[src/rtl/lfsr_burst_ctrl_if.sv]
// Command and output-stream bundle for lfsr_burst_ctrl.
// slave is the sequencer side; master is the config master plus stream consumer.
interface lfsr_burst_ctrl_if #(
  parameter int WIDTH = 3,
  parameter int LEN_W = 8
);
  logic             cmd_valid;
  logic             cmd_ready;
  logic [WIDTH-1:0] cmd_taps;
  logic [WIDTH-1:0] cmd_seed;
  logic [LEN_W-1:0] cmd_len;
  logic             out_valid;
  logic             out_ready;
  logic [WIDTH-1:0] out_data;
  logic             out_last;
  logic             busy;
  logic             done;
  logic             err;
  logic [LEN_W-1:0] period;

  modport slave (
    input  cmd_valid, cmd_taps, cmd_seed, cmd_len, out_ready,
    output cmd_ready, out_valid, out_data, out_last, busy, done, err, period
  );

  modport master (
    output cmd_valid, cmd_taps, cmd_seed, cmd_len, out_ready,
    input  cmd_ready, out_valid, out_data, out_last, busy, done, err, period
  );
endinterface

[src/rtl/lfsr_burst_ctrl.sv]
// Command-driven Fibonacci LFSR burst sequencer; first beat 2 cycles after accept, done 1 cycle after last beat.
// Output stalls hold data and LFSR state; commands are refused (cmd_ready=0) while busy or pulsing done/err.
module lfsr_burst_ctrl #(
  parameter int WIDTH = 3,
  parameter int LEN_W = 8
) (
  input logic              clk,
  input logic              reset,
  lfsr_burst_ctrl_if.slave bus
);
  typedef enum logic [1:0] {IDLE, LOAD, RUN, FIN} state_t;

  state_t           state_q, state_d;
  logic [WIDTH-1:0] lfsr_q, taps_q, seed_q, lfsr_nxt;
  logic [LEN_W-1:0] len_q, cnt_q, step_q, step_inc, period_q;
  logic             seen_q, done_q, err_q;
  logic             cmd_rdy, o_vld, o_last, fin_done;
  logic             cmd_hs, beat_hs, bad_cfg;

  assign lfsr_nxt = {lfsr_q[WIDTH-2:0], ^(lfsr_q & taps_q)};
  assign step_inc = (&step_q) ? step_q : step_q + 1'b1;
  assign bad_cfg  = (bus.cmd_seed == '0) || (bus.cmd_taps == '0);
  assign cmd_hs   = bus.cmd_valid && cmd_rdy;
  assign beat_hs  = o_vld && bus.out_ready;

  always_ff @(posedge clk) begin
    if (reset) state_q <= IDLE;
    else       state_q <= state_d;
  end

  always_comb begin
    state_d  = state_q;
    cmd_rdy  = 1'b0;
    o_vld    = 1'b0;
    o_last   = 1'b0;
    fin_done = 1'b0;
    unique case (state_q)
      IDLE: begin
        // rejected and zero-length commands resolve in IDLE; block a new accept during their pulse
        cmd_rdy = !(done_q || err_q);
        if (bus.cmd_valid && cmd_rdy && !bad_cfg && (bus.cmd_len != '0)) state_d = LOAD;
      end
      LOAD: state_d = RUN;
      RUN: begin
        o_vld  = 1'b1;
        o_last = (cnt_q == LEN_W'(1));
        if (bus.out_ready && o_last) state_d = FIN;
      end
      FIN: begin
        fin_done = 1'b1;
        state_d  = IDLE;
      end
    endcase
  end

  always_ff @(posedge clk) begin
    if (reset) begin
      lfsr_q   <= '0;
      taps_q   <= '0;
      seed_q   <= '0;
      len_q    <= '0;
      cnt_q    <= '0;
      step_q   <= '0;
      period_q <= '0;
      seen_q   <= 1'b0;
      done_q   <= 1'b0;
      err_q    <= 1'b0;
    end else begin
      done_q <= 1'b0;
      err_q  <= 1'b0;
      if (cmd_hs) begin
        taps_q   <= bus.cmd_taps;
        seed_q   <= bus.cmd_seed;
        len_q    <= bus.cmd_len;
        period_q <= '0;
        seen_q   <= 1'b0;
        if (bad_cfg)                 err_q  <= 1'b1;
        else if (bus.cmd_len == '0)  done_q <= 1'b1;
      end
      if (state_q == LOAD) begin
        lfsr_q <= seed_q;
        cnt_q  <= len_q;
        step_q <= '0;
      end
      if (beat_hs) begin
        lfsr_q <= lfsr_nxt;
        cnt_q  <= cnt_q - 1'b1;
        step_q <= step_inc;
        // only the first return to the seed defines the period
        if ((lfsr_nxt == seed_q) && !seen_q) begin
          period_q <= step_inc;
          seen_q   <= 1'b1;
        end
      end
    end
  end

  assign bus.cmd_ready = cmd_rdy;
  assign bus.out_valid = o_vld;
  assign bus.out_data  = lfsr_q;
  assign bus.out_last  = o_last;
  assign bus.busy      = (state_q != IDLE);
  assign bus.done      = fin_done || done_q;
  assign bus.err       = err_q;
  assign bus.period    = period_q;
endmodule
[src/flat_wrapper.sv]
// flat-port wrapper written by rule: the top's interface ports become plain ports
module lfsr_burst_ctrl_flat 
#(
  parameter int WIDTH = 3,
  parameter int LEN_W = 8
)
  (clk, reset, bus_cmd_valid, bus_cmd_taps, bus_cmd_seed, bus_cmd_len, bus_out_ready, bus_cmd_ready, bus_out_valid, bus_out_data, bus_out_last, bus_busy, bus_done, bus_err, bus_period);
  lfsr_burst_ctrl_if #(.WIDTH(WIDTH), .LEN_W(LEN_W)) bus_i ();
  input logic clk;
  input logic reset;
  input wire logic [$bits(bus_i.cmd_valid)-1:0] bus_cmd_valid;
  input wire logic [$bits(bus_i.cmd_taps)-1:0] bus_cmd_taps;
  input wire logic [$bits(bus_i.cmd_seed)-1:0] bus_cmd_seed;
  input wire logic [$bits(bus_i.cmd_len)-1:0] bus_cmd_len;
  input wire logic [$bits(bus_i.out_ready)-1:0] bus_out_ready;
  output wire logic [$bits(bus_i.cmd_ready)-1:0] bus_cmd_ready;
  output wire logic [$bits(bus_i.out_valid)-1:0] bus_out_valid;
  output wire logic [$bits(bus_i.out_data)-1:0] bus_out_data;
  output wire logic [$bits(bus_i.out_last)-1:0] bus_out_last;
  output wire logic [$bits(bus_i.busy)-1:0] bus_busy;
  output wire logic [$bits(bus_i.done)-1:0] bus_done;
  output wire logic [$bits(bus_i.err)-1:0] bus_err;
  output wire logic [$bits(bus_i.period)-1:0] bus_period;
  assign bus_i.cmd_valid = bus_cmd_valid;
  assign bus_i.cmd_taps = bus_cmd_taps;
  assign bus_i.cmd_seed = bus_cmd_seed;
  assign bus_i.cmd_len = bus_cmd_len;
  assign bus_i.out_ready = bus_out_ready;
  assign bus_cmd_ready = bus_i.cmd_ready;
  assign bus_out_valid = bus_i.out_valid;
  assign bus_out_data = bus_i.out_data;
  assign bus_out_last = bus_i.out_last;
  assign bus_busy = bus_i.busy;
  assign bus_done = bus_i.done;
  assign bus_err = bus_i.err;
  assign bus_period = bus_i.period;
  lfsr_burst_ctrl #(.WIDTH(WIDTH), .LEN_W(LEN_W)) u_core (.clk(clk), .reset(reset), .bus(bus_i));
endmodule
[config.mk]
export PLATFORM = ihp-sg13g2
export DESIGN_NAME = lfsr_burst_ctrl_flat
export DESIGN_NICKNAME = d
export VERILOG_FILES = /design/src/rtl/lfsr_burst_ctrl_if.sv /design/src/rtl/lfsr_burst_ctrl.sv /design/src/flat_wrapper.sv
export SDC_FILE = /design/constraint.sdc
export NUM_CORES = 1
export LEC_CHECK = 0
export ABC_AREA = 1
export BUFFER_PORTS_ARGS = -buffer_cell sg13g2_buf_2
export CORE_ASPECT_RATIO = 1.1
export CORE_MARGIN = 20
export CORE_UTILIZATION = 55
export CTS_CLUSTER_DIAMETER = 200
export DETAILED_ROUTE_END_ITERATION = 10
export PLACE_DENSITY = 0.88
export SYNTH_ARGS = -nofsm -noshare
export SYNTH_HDL_FRONTEND = slang
export SYNTH_SLANG_ARGS = --single-unit
[constraint.sdc]
create_clock -name clk -period 1.7 [get_ports clk]
set_input_delay 0.17 -clock clk [delete_from_list [all_inputs] [get_ports clk]]
set_output_delay 0.17 -clock clk [all_outputs]
set_load 0.02 [all_outputs]
==> results of run 1 <==
==> cell usage in the layout, fill, tap and decap left out, types with 5 or more instances in the layout <==
master and n:
dfrbpq_1 46, nor2_1 16, inv_1 48, nand3_1 8
buf_1 16, nand2_1 77, nor4_1 5, o21ai_1 24
tiehi 46, buf_4 9, a21oi_1 36, xnor2_1 5
nor2b_1 11, a22oi_1 5, buf_2 36
==> cell type report <==
cell class	count	share of cell area
clock inverter	2	0.00205
inverter	47	0.0486
multi-input combinational	213	0.353
sequential	46	0.425
timing repair buffer	52	0.0835
clock buffer	9	0.0246
tie	46	0.0630
==> worst max-delay path, stage by stage (launching register included) <==
cell and delay (ns):
dfrbpq_1 0.21, inv_1 0.07, nor2_2 0.09, nand2_2 0.13, nor4_1 0.23, nand3_1 0.22
buf_1 0.18, nand2_1 0.06, nand2_1 0.05, nor2b_1 0.06
==> Yosys cell counts (all sizes together) <==
| library cell | n |
|---|---|
| nand2 | 78 |
| buf | 13 |
| xnor2 | 5 |
| xor2 | 3 |
| nor2 | 18 |
| nand3 | 8 |
| a221oi | 2 |
| inv | 47 |
| nor2b | 13 |
| tiehi | 1 |
| nor4 | 5 |
| and2 | 2 |
| dfrbpq | 46 |
| a22oi | 5 |
| or3 | 2 |
| nand2b | 4 |
| nand4 | 2 |
| nand3b | 1 |
| o21ai | 24 |
| nor3 | 5 |
| a21oi | 36 |
==> metrics by stage <==
| stage | util | instances |
|---|---|---|
| 2_1_floorplan | - | 365 |
| 3_3_place_gp | 0.662 | 404 |
| 3_5_place_dp | 0.662 | 404 |
| 4_1_cts | 0.680 | 415 |
| 5_1_grt | 0.680 | 415 |
| 6_report | 0.680 | 415 |
==> logic make-up (layout without fill, tap and decap cells) <==
| family | after synthesis | after routing | share of synthesized area |
|---|---|---|---|
| AND/OR/NAND/NOR | 138 | 138 | 0.250 |
| AO/OA/AOI/OAI | 67 | 67 | 0.139 |
| buffers and inverters | 60 | 110 | 0.0833 |
| flip-flops | 46 | 46 | 0.500 |
| XOR/XNOR | 8 | 8 | 0.0258 |
| other | 1 | 46 | 0.00161 |
==> registers in the layout, summed over array words and instances, names as in the netlist <==
| signal | cells |
|---|---|
| u_core.done_q | 1 |
| u_core.bus.period | 8 |
| u_core.bus.out_data | 3 |
| u_core.seen_q | 1 |
| u_core.bus.err | 1 |
| u_core.taps_q | 3 |
| u_core.cnt_q | 8 |
| u_core.len_q | 8 |
| u_core.state_q | 2 |
| u_core.seed_q | 3 |
| u_core.step_q | 8 |
==> final timing paths <==
path                      from                endpoint  slack (ns)
min                      reset  u_core.bus.out_data[1]        0.10
min reg2reg   u_core.taps_q[2]        u_core.taps_q[2]        0.29
max reg2reg  u_core.state_q[1]    u_core.bus.period[7]        0.29
max          u_core.state_q[1]    u_core.bus.period[7]        0.29
==> layer usage <==
layer   vias to the layer above  GRT usage  wire length, um
Metal4                        2          0              189
Metal1                     1202          -                -
Metal5                        -          0                1
Metal3                       39      0.104             3300
Metal2                      951      0.166             4140
==> where the power goes <==
group	internal [mW]	switching, mW	total [mW]
registers	1.60	0.0431	1.64
logic	0.138	0.251	0.389
clock network	0.198	0.224	0.422
==> metrics.cfg, run 1 <==
[timing]
fmaxAchievable_mhz = 709
drv_slew = 0
fin_skew_ns = 0.00635
drv_fanout = 0
fin_hold_ws_ns = 0.104
maxSlewHeadroom = 0.887
rsz0062_at_grt = false
post-route-period-util = 0.830
setup_tns_ns = 0
fin_ws_ns = 0.289
fin_crit_ns = 1.41
worstMarginPinSlew_ns = 0.282
setup_violations = 0
finalHoldViolations = 0

[routing]
wirelength_um = 7620
drc = 0
drt_iter0_drc = 81
ant_nets = 0
drt_first_pass_iters = 4
via_per_inst = 5.29
route.detailed.wl_per_inst_um = 18.4
dr_total_vias = 2194

[clocking]
postCtsSetupRepairBufs = 0
cts_hold_buf = 0
root_buffer = buf_4
cts_sinks = 46
htree_num_levels = 3
post_cts_resized = 0
clockBufferDepth = 2
numCtsBuffers = 9
clkTransAtPathRegs_ns = 0.05
insertion_delay_ns = 0.23
cts_tree = built

[placement]
dpl_cell_area_um2 = 5160
gp_congestion = 0.539
hpwl_um = 6210
portBuffers = 34
dp_slack_ns = 0.278

[synth]
synth_area_leaders = dfrbpq_1 50%, nand2_1 12%, a21oi_1 7.2%, inv_1 5.6%, o21ai_1 4.8%
syn_avg_cell_area_um2 = 14.1
ys_seq_area_frac = 0.500
yosysUniqueCellTypes = 28
synth_top_area_frac = 0.500
syn_area_um2 = 4510
synth_seq_cells = 46
yosysWarnings = 1
yosysTopAreaCell = dfrbpq_1
synthCells = 320

[min_path]
hold_depth = 2
hp-class = in2reg

[worst_setup_path]
cp_data_arrival_time_ns = 1.52
r2r.worst_path.cells = 9
critical_path_required_ns = 1.81
critPathLaunchType = flop
cp-end-kind = flop
cp_max_fo = 7
critical_path_class = reg2reg

[layout]
seq_area_um2 = 2250
n_antenna_cell = 0
stdcell_area_um2 = 5300
nNetsFinal = 433
syn_to_final_growth_pct = 17.6
multi_input_area_um2 = 1870
fill_cells = 403
drive_gt1_frac = 0.125

[die]
die_area_um2 = 17000
core_um2 = 7790
die_h_um = 135
tap_cells = 0
io_pins = 35
rows = 24
dieWidth_um = 126
start_util = 0.578

[power_and_ir_drop]
ir_drop_uv = 7600
finalPower_mw = 2.45
total_leakage_power_nw = 176
p_per_area_nw_per_um2 = 463

[grt]
grt_overflow = 0
grt_max_degree = 9
track_usage = 0.0655
grt_pass1_wl_um = 12500
grt_pass1_vias = 2180
antenna_found_initial = 0

[flow_run]
maxCapViolCount = 0

[outcome]
status = completed

(Power assumes the default switching activity.)
==> run 2: changes to the inputs <==
--- a/config.mk
+++ b/config.mk
@@ -9,7 +9,7 @@
 export BUFFER_PORTS_ARGS = -buffer_cell sg13g2_buf_2
 export CORE_ASPECT_RATIO = 1.1
 export CORE_MARGIN = 20
-export CORE_UTILIZATION = 55
+export CORE_UTILIZATION = 52
 export CTS_CLUSTER_DIAMETER = 200
 export DETAILED_ROUTE_END_ITERATION = 10
 export PLACE_DENSITY = 0.88
==> constraint.sdc (replaced) <==
create_clock -name clk -period 1.24 [get_ports clk]
set_input_delay 0.124 -clock clk [delete_from_list [all_inputs] [get_ports clk]]
set_output_delay 0.124 -clock clk [all_outputs]
set_load 0.02 [all_outputs]
==> run 2 against run 1 <==
  * Flip-flop and latch count unchanged
  * Via count rose by 0.91%
  * Register-to-register slack lost 0.21 ns
  * Largest power group unchanged
  * Clock-buffer cell count unchanged
  * Power grew 39%
  * Sequential power increased by 37%
  * Combinational power is 46% higher
  * Clock power increased by 37%
  * Final cell count grew 2.9%
  * Global-route usage fell by 0.25 points
  * Critical endpoint is now u_core.step_q[6]
  * Worst setup slack worse by 0.21 ns
  * Die area rose by 4.0%
==> metrics.cfg, run 2 (synthesized netlist as in run 1, its figures left out) <==
[clocking]
cts_sinks = 46
clockBufferDepth = 2
insertion_delay_ns = 0.23
htree_num_levels = 3
cts_tree = built
clkTransAtPathRegs_ns = 0.04
numCtsBuffers = 9
root_buffer = buf_4

[timing]
setup_tns_ns = 0
drv_fanout = 0
drv_slew = 0
finalHoldViolations = 0
worstMarginPinSlew_ns = 0.206
fin_crit_ns = 1.16
fin_hold_ws_ns = 0.0387
fmaxAchievable_mhz = 863
fin_ws_ns = 0.0819
maxSlewHeadroom = 0.918
setup_violations = 0
post-route-period-util = 0.934
fin_skew_ns = 0.00611

[grt]
track_usage = 0.0630
antenna_found_initial = 0
grt_overflow = 0
grt_pass1_wl_um = 12800
grt_max_degree = 9
grt_pass1_vias = 2248

[layout]
drive_gt1_frac = 0.157
final_cell_mix = 76 x nand2_1, 46 x inv_1, 46 x tiehi
fill_cells = 442
nNetsFinal = 445
final_cells = 427
fin_util = 0.653
syn_to_final_growth_pct = 20.9
n_antenna_cell = 0
final_common_cell = nand2_1
stdcell_area_um2 = 5450

[placement]
portBuffers = 34
dpl_cell_area_um2 = 5230
place_inst = 412
hpwl_um = 6320
dp_slack_ns = 0.0525
gp_congestion = 0.551

[die]
core_um2 = 8350
dieWidth_um = 129
die_h_um = 138
die_area_um2 = 17700
io_pins = 35
tap_cells = 0
start_util = 0.540
rows = 25

[routing]
metal3_length_um = 3330
drt_first_pass_iters = 4
drt_iter0_drc = 193
route.detailed.wl_per_inst_um = 18.3
wl_metal2_um = 4180
wirelength_um = 7820
dr_wl_metal4_um = 311
via_per_inst = 5.19
ant_nets = 0
drc = 0
dr_total_vias = 2214

[power_and_ir_drop]
finalPower_mw = 3.40
total_leakage_power_nw = 203
p_per_area_nw_per_um2 = 624
ir_drop_uv = 11000

[outcome]
status = completed

[worst_setup_path]
critPathLaunchType = flop
critical_path_required_ns = 1.34
critical_path_class = reg2reg
cp_data_arrival_time_ns = 1.26
cp-end-kind = flop
cp_max_fo = 6

[min_path]
hp-class = in2reg

[flow_run]
maxCapViolCount = 0

[run 2: area by class of cell]
type,count,area [um2],share of cell area
flip-flops and latches,46,2260,0.415
multi-input cells,213,1900,0.349
repair buffers,64,552,0.101
tie cells,46,334,0.0613
inverters,47,261,0.0480
clock buffers,9,131,0.0240
clock inverters,2,10.9,0.00200
[run 2: timing repair]
item                                    CTS  global route
endpoints found under the hold margin     0             0
resized for setup                         0            12
endpoints found under the setup margin    0            18
setup buffers                             0             4
hold buffers                              0             0
[run 2: path summary, 6_finish.rpt]
kind | cells after the start | slack (ns) | start | end
worst min-delay path | 2 | 0.04 | reset | u_core.bus.err
worst max-delay path | 9 | 0.08 | u_core.step_q[1] | u_core.step_q[6]
worst min register to register | 2 | 0.30 | u_core.len_q[2] | u_core.len_q[2]
worst max register to register | 9 | 0.08 | u_core.step_q[1] | u_core.step_q[6]
[run 2: critical path, cell delays in order (launching register included)]
cell and delay (ns):
dfrbpq_1 0.22, nand3_1 0.13, nor2_2 0.11, nand3_1 0.12
nor3_2 0.13, buf_8 0.11, inv_2 0.03, nand2_1 0.03
nand2_1 0.06, a21oi_1 0.08
[run 2: routing by layer]
| layer | part of all wire | vias up | track usage |
|---|---|---|---|
| Metal1 | - | 1227 | - |
| Metal2 | 0.53 | 935 | 0.157 |
| Metal3 | 0.43 | 52 | 0.0995 |
| Metal4 | 0.040 | 0 | 0.000511 |
| Metal5 | 0 | - | 0 |
[run 2: where the power goes]
part / total [mW] / internal, mW / switching, mW
clock network: 0.580 / 0.271 / 0.308
registers: 2.25 / 2.20 / 0.0590
logic: 0.566 / 0.207 / 0.359
total: 3.40 / 2.67 / 0.727
==> run 3: changes to the inputs <==
--- a/config.mk
+++ b/config.mk
@@ -9,10 +9,10 @@
 export BUFFER_PORTS_ARGS = -buffer_cell sg13g2_buf_2
 export CORE_ASPECT_RATIO = 1.1
 export CORE_MARGIN = 20
-export CORE_UTILIZATION = 52
+export CORE_UTILIZATION = 30
 export CTS_CLUSTER_DIAMETER = 200
 export DETAILED_ROUTE_END_ITERATION = 10
-export PLACE_DENSITY = 0.88
+export PLACE_DENSITY = 0.59
 export SYNTH_ARGS = -nofsm -noshare
 export SYNTH_HDL_FRONTEND = slang
 export SYNTH_SLANG_ARGS = --single-unit
==> run 3 against run 2 <==
  * Register-to-register slack barely moved
  * Sequential power about the same
  * Non-clock buffer count up 9
  * Maximum frequency grew 1.0%
  * Clock power grew 3.8%
  * Final cell count rose by 2.1%
  * Power grew 1.9%
  * Core utilization down 27 points
==> metrics.cfg, run 3 (synthesized netlist as in run 1, its figures left out) <==
[placement]
hpwl_um = 6460
dpl_cell_area_um2 = 5310
place_inst = 420
gp_congestion = 0.534
portBuffers = 34

[routing]
dr_total_vias = 2230
dr_wl_metal4_um = 84
ant_nets = 0
drc = 0
wl_metal2_um = 4150
wirelength_um = 8240
metal3_length_um = 4000
drt_first_pass_iters = 4
drt_iter0_drc = 67
route.detailed.wl_per_inst_um = 18.9
via_per_inst = 5.11

[timing]
fin_crit_ns = 1.15
rsz0062_at_grt = true
setup_violations = 0
drv_slew = 0
finalHoldViolations = 0
worstMarginPinSlew_ns = 0.228
fmaxAchievable_mhz = 872
fin_hold_ws_ns = 0.103
fin_skew_ns = 0.00345
maxSlewHeadroom = 0.909
post-route-period-util = 0.925
drv_fanout = 0

[worst_setup_path]
critical_path_required_ns = 1.35
cp-end-kind = flop
r2r_setup_slack_ns = 0.09
critPathMaxStageDelay_ns = 0.19
path_delay_family = simple AND/OR/NAND/NOR gates
critical_path_class = reg2reg
cpMaxStageDelayCell = dfrbpq_1
cp_max_fo = 7
critPathLaunchType = flop
cp_num_buf_inv = 2
cp_data_arrival_time_ns = 1.25
crit_chain = nand3_1, nor2_2, nand3_1, nor3_2, buf_8, inv_2, nand2_1, nand2_2, a21oi_2
cp_common_cell = nand3_1

[clocking]
root_buffer = buf_4
clockBufferDepth = 2
insertion_delay_ns = 0.23
numCtsBuffers = 9
cts_tree = built
cts_sinks = 46
htree_num_levels = 3
clkTransAtPathRegs_ns = 0.05

[flow_run]
maxCapViolCount = 0

[grt]
grt_overflow = 0
grt_pass1_vias = 2378
grt_pass1_wl_um = 13500
track_usage = 0.0444
grt_max_degree = 9
antenna_found_initial = 0

[layout]
n_antenna_cell = 0
nNetsFinal = 454
final_common_cell = nand2_1
final_cell_mix = 66 x nand2_1, 47 x inv_1, 46 x tiehi
drive_gt1_frac = 0.197
syn_to_final_growth_pct = 24.6
stdcell_area_um2 = 5610
final_cells = 436

[die]
core_um2 = 14500
die_area_um2 = 26400
start_util = 0.310
tap_cells = 0
rows = 33
die_h_um = 169
io_pins = 35
dieWidth_um = 157

[power_and_ir_drop]
power_frac_clock = 0.174
p_sw_mw = 0.764
intPower_mw = 2.70
power_frac_comb = 0.178
pwr-share-seq = 0.648
p_per_area_nw_per_um2 = 617
swShare = 0.220
ir_drop_uv = 8100
total_leakage_power_nw = 569

[min_path]
hp-class = in2reg

[outcome]
status = completed

-- run 3: power groups by stage --
stage          Clock (mW)  Sequential [mW]  Combinational (mW)
2_1_floorplan           0             2.27               0.361
3_3_place_gp            0             2.27               0.581
3_5_place_dp            0             2.27               0.585
4_1_cts             0.625             2.24               0.589
5_1_grt             0.675             2.26               0.689
6_report            0.602             2.25               0.616
-- run 3: stage by stage --
| stage | TNS (ns) | setup slack, ns | util | total power, mW |
|---|---|---|---|---|
| 2_1_floorplan | 0 | 0.0770 | - | 2.63 |
| 3_3_place_gp | 0 | 0.00703 | 0.365 | 2.85 |
| 3_5_place_dp | -0.000151 | -0.000151 | 0.365 | 2.86 |
| 4_1_cts | 0 | 0.0182 | 0.375 | 3.46 |
| 5_1_grt | -0.567 | -0.0585 | 0.386 | 3.62 |
| 6_report | 0 | 0.0935 | 0.386 | 3.46 |
-- run 3: final timing paths --
path         cells past startpoint              from          endpoint
max                              9  u_core.step_q[0]  u_core.step_q[5]
min                              3    bus_cmd_len[3]   u_core.len_q[3]
min reg2reg                      2   u_core.len_q[1]   u_core.len_q[1]
max reg2reg                      9  u_core.step_q[0]  u_core.step_q[5]
-- run 3: worst reg2reg max path, stage by stage (launching register included) --
cell	delay, ns
dfrbpq_1	0.19
nand3_1	0.12
nor2_2	0.10
nand3_1	0.15
nor3_2	0.15
buf_8	0.11
inv_2	0.04
nand2_1	0.04
nand2_2	0.05
a21oi_2	0.06
-- run 3: timing repair --
action | in CTS | in global routing
setup buffers | 0 | 5
pin swaps | 0 | 7
endpoints found under the setup margin | 7 | 24
hold buffers | 0 | 0
gates resized for setup | 1 | 31
-- run 3: final cells by class --
| class | count | area (um2) |
|---|---|---|
| clock buffer | 9 | 131 |
| clock inverter | 2 | 10.9 |
| tie | 46 | 334 |
| timing repair buffer | 73 | 657 |
| sequential | 46 | 2260 |
| multi-input combinational | 213 | 1960 |
| inverter | 47 | 259 |
| fill | 984 | 8940 |
-- run 3: routing by layer --
metal / GRT usage / share of wire / vias up
Metal3: 0.0784 / 0.49 / 18
Metal4: 0 / 0.010 / 0
Metal5: 0 / 0 / -
Metal2: 0.101 / 0.50 / 970
Metal1: - / - / 1242
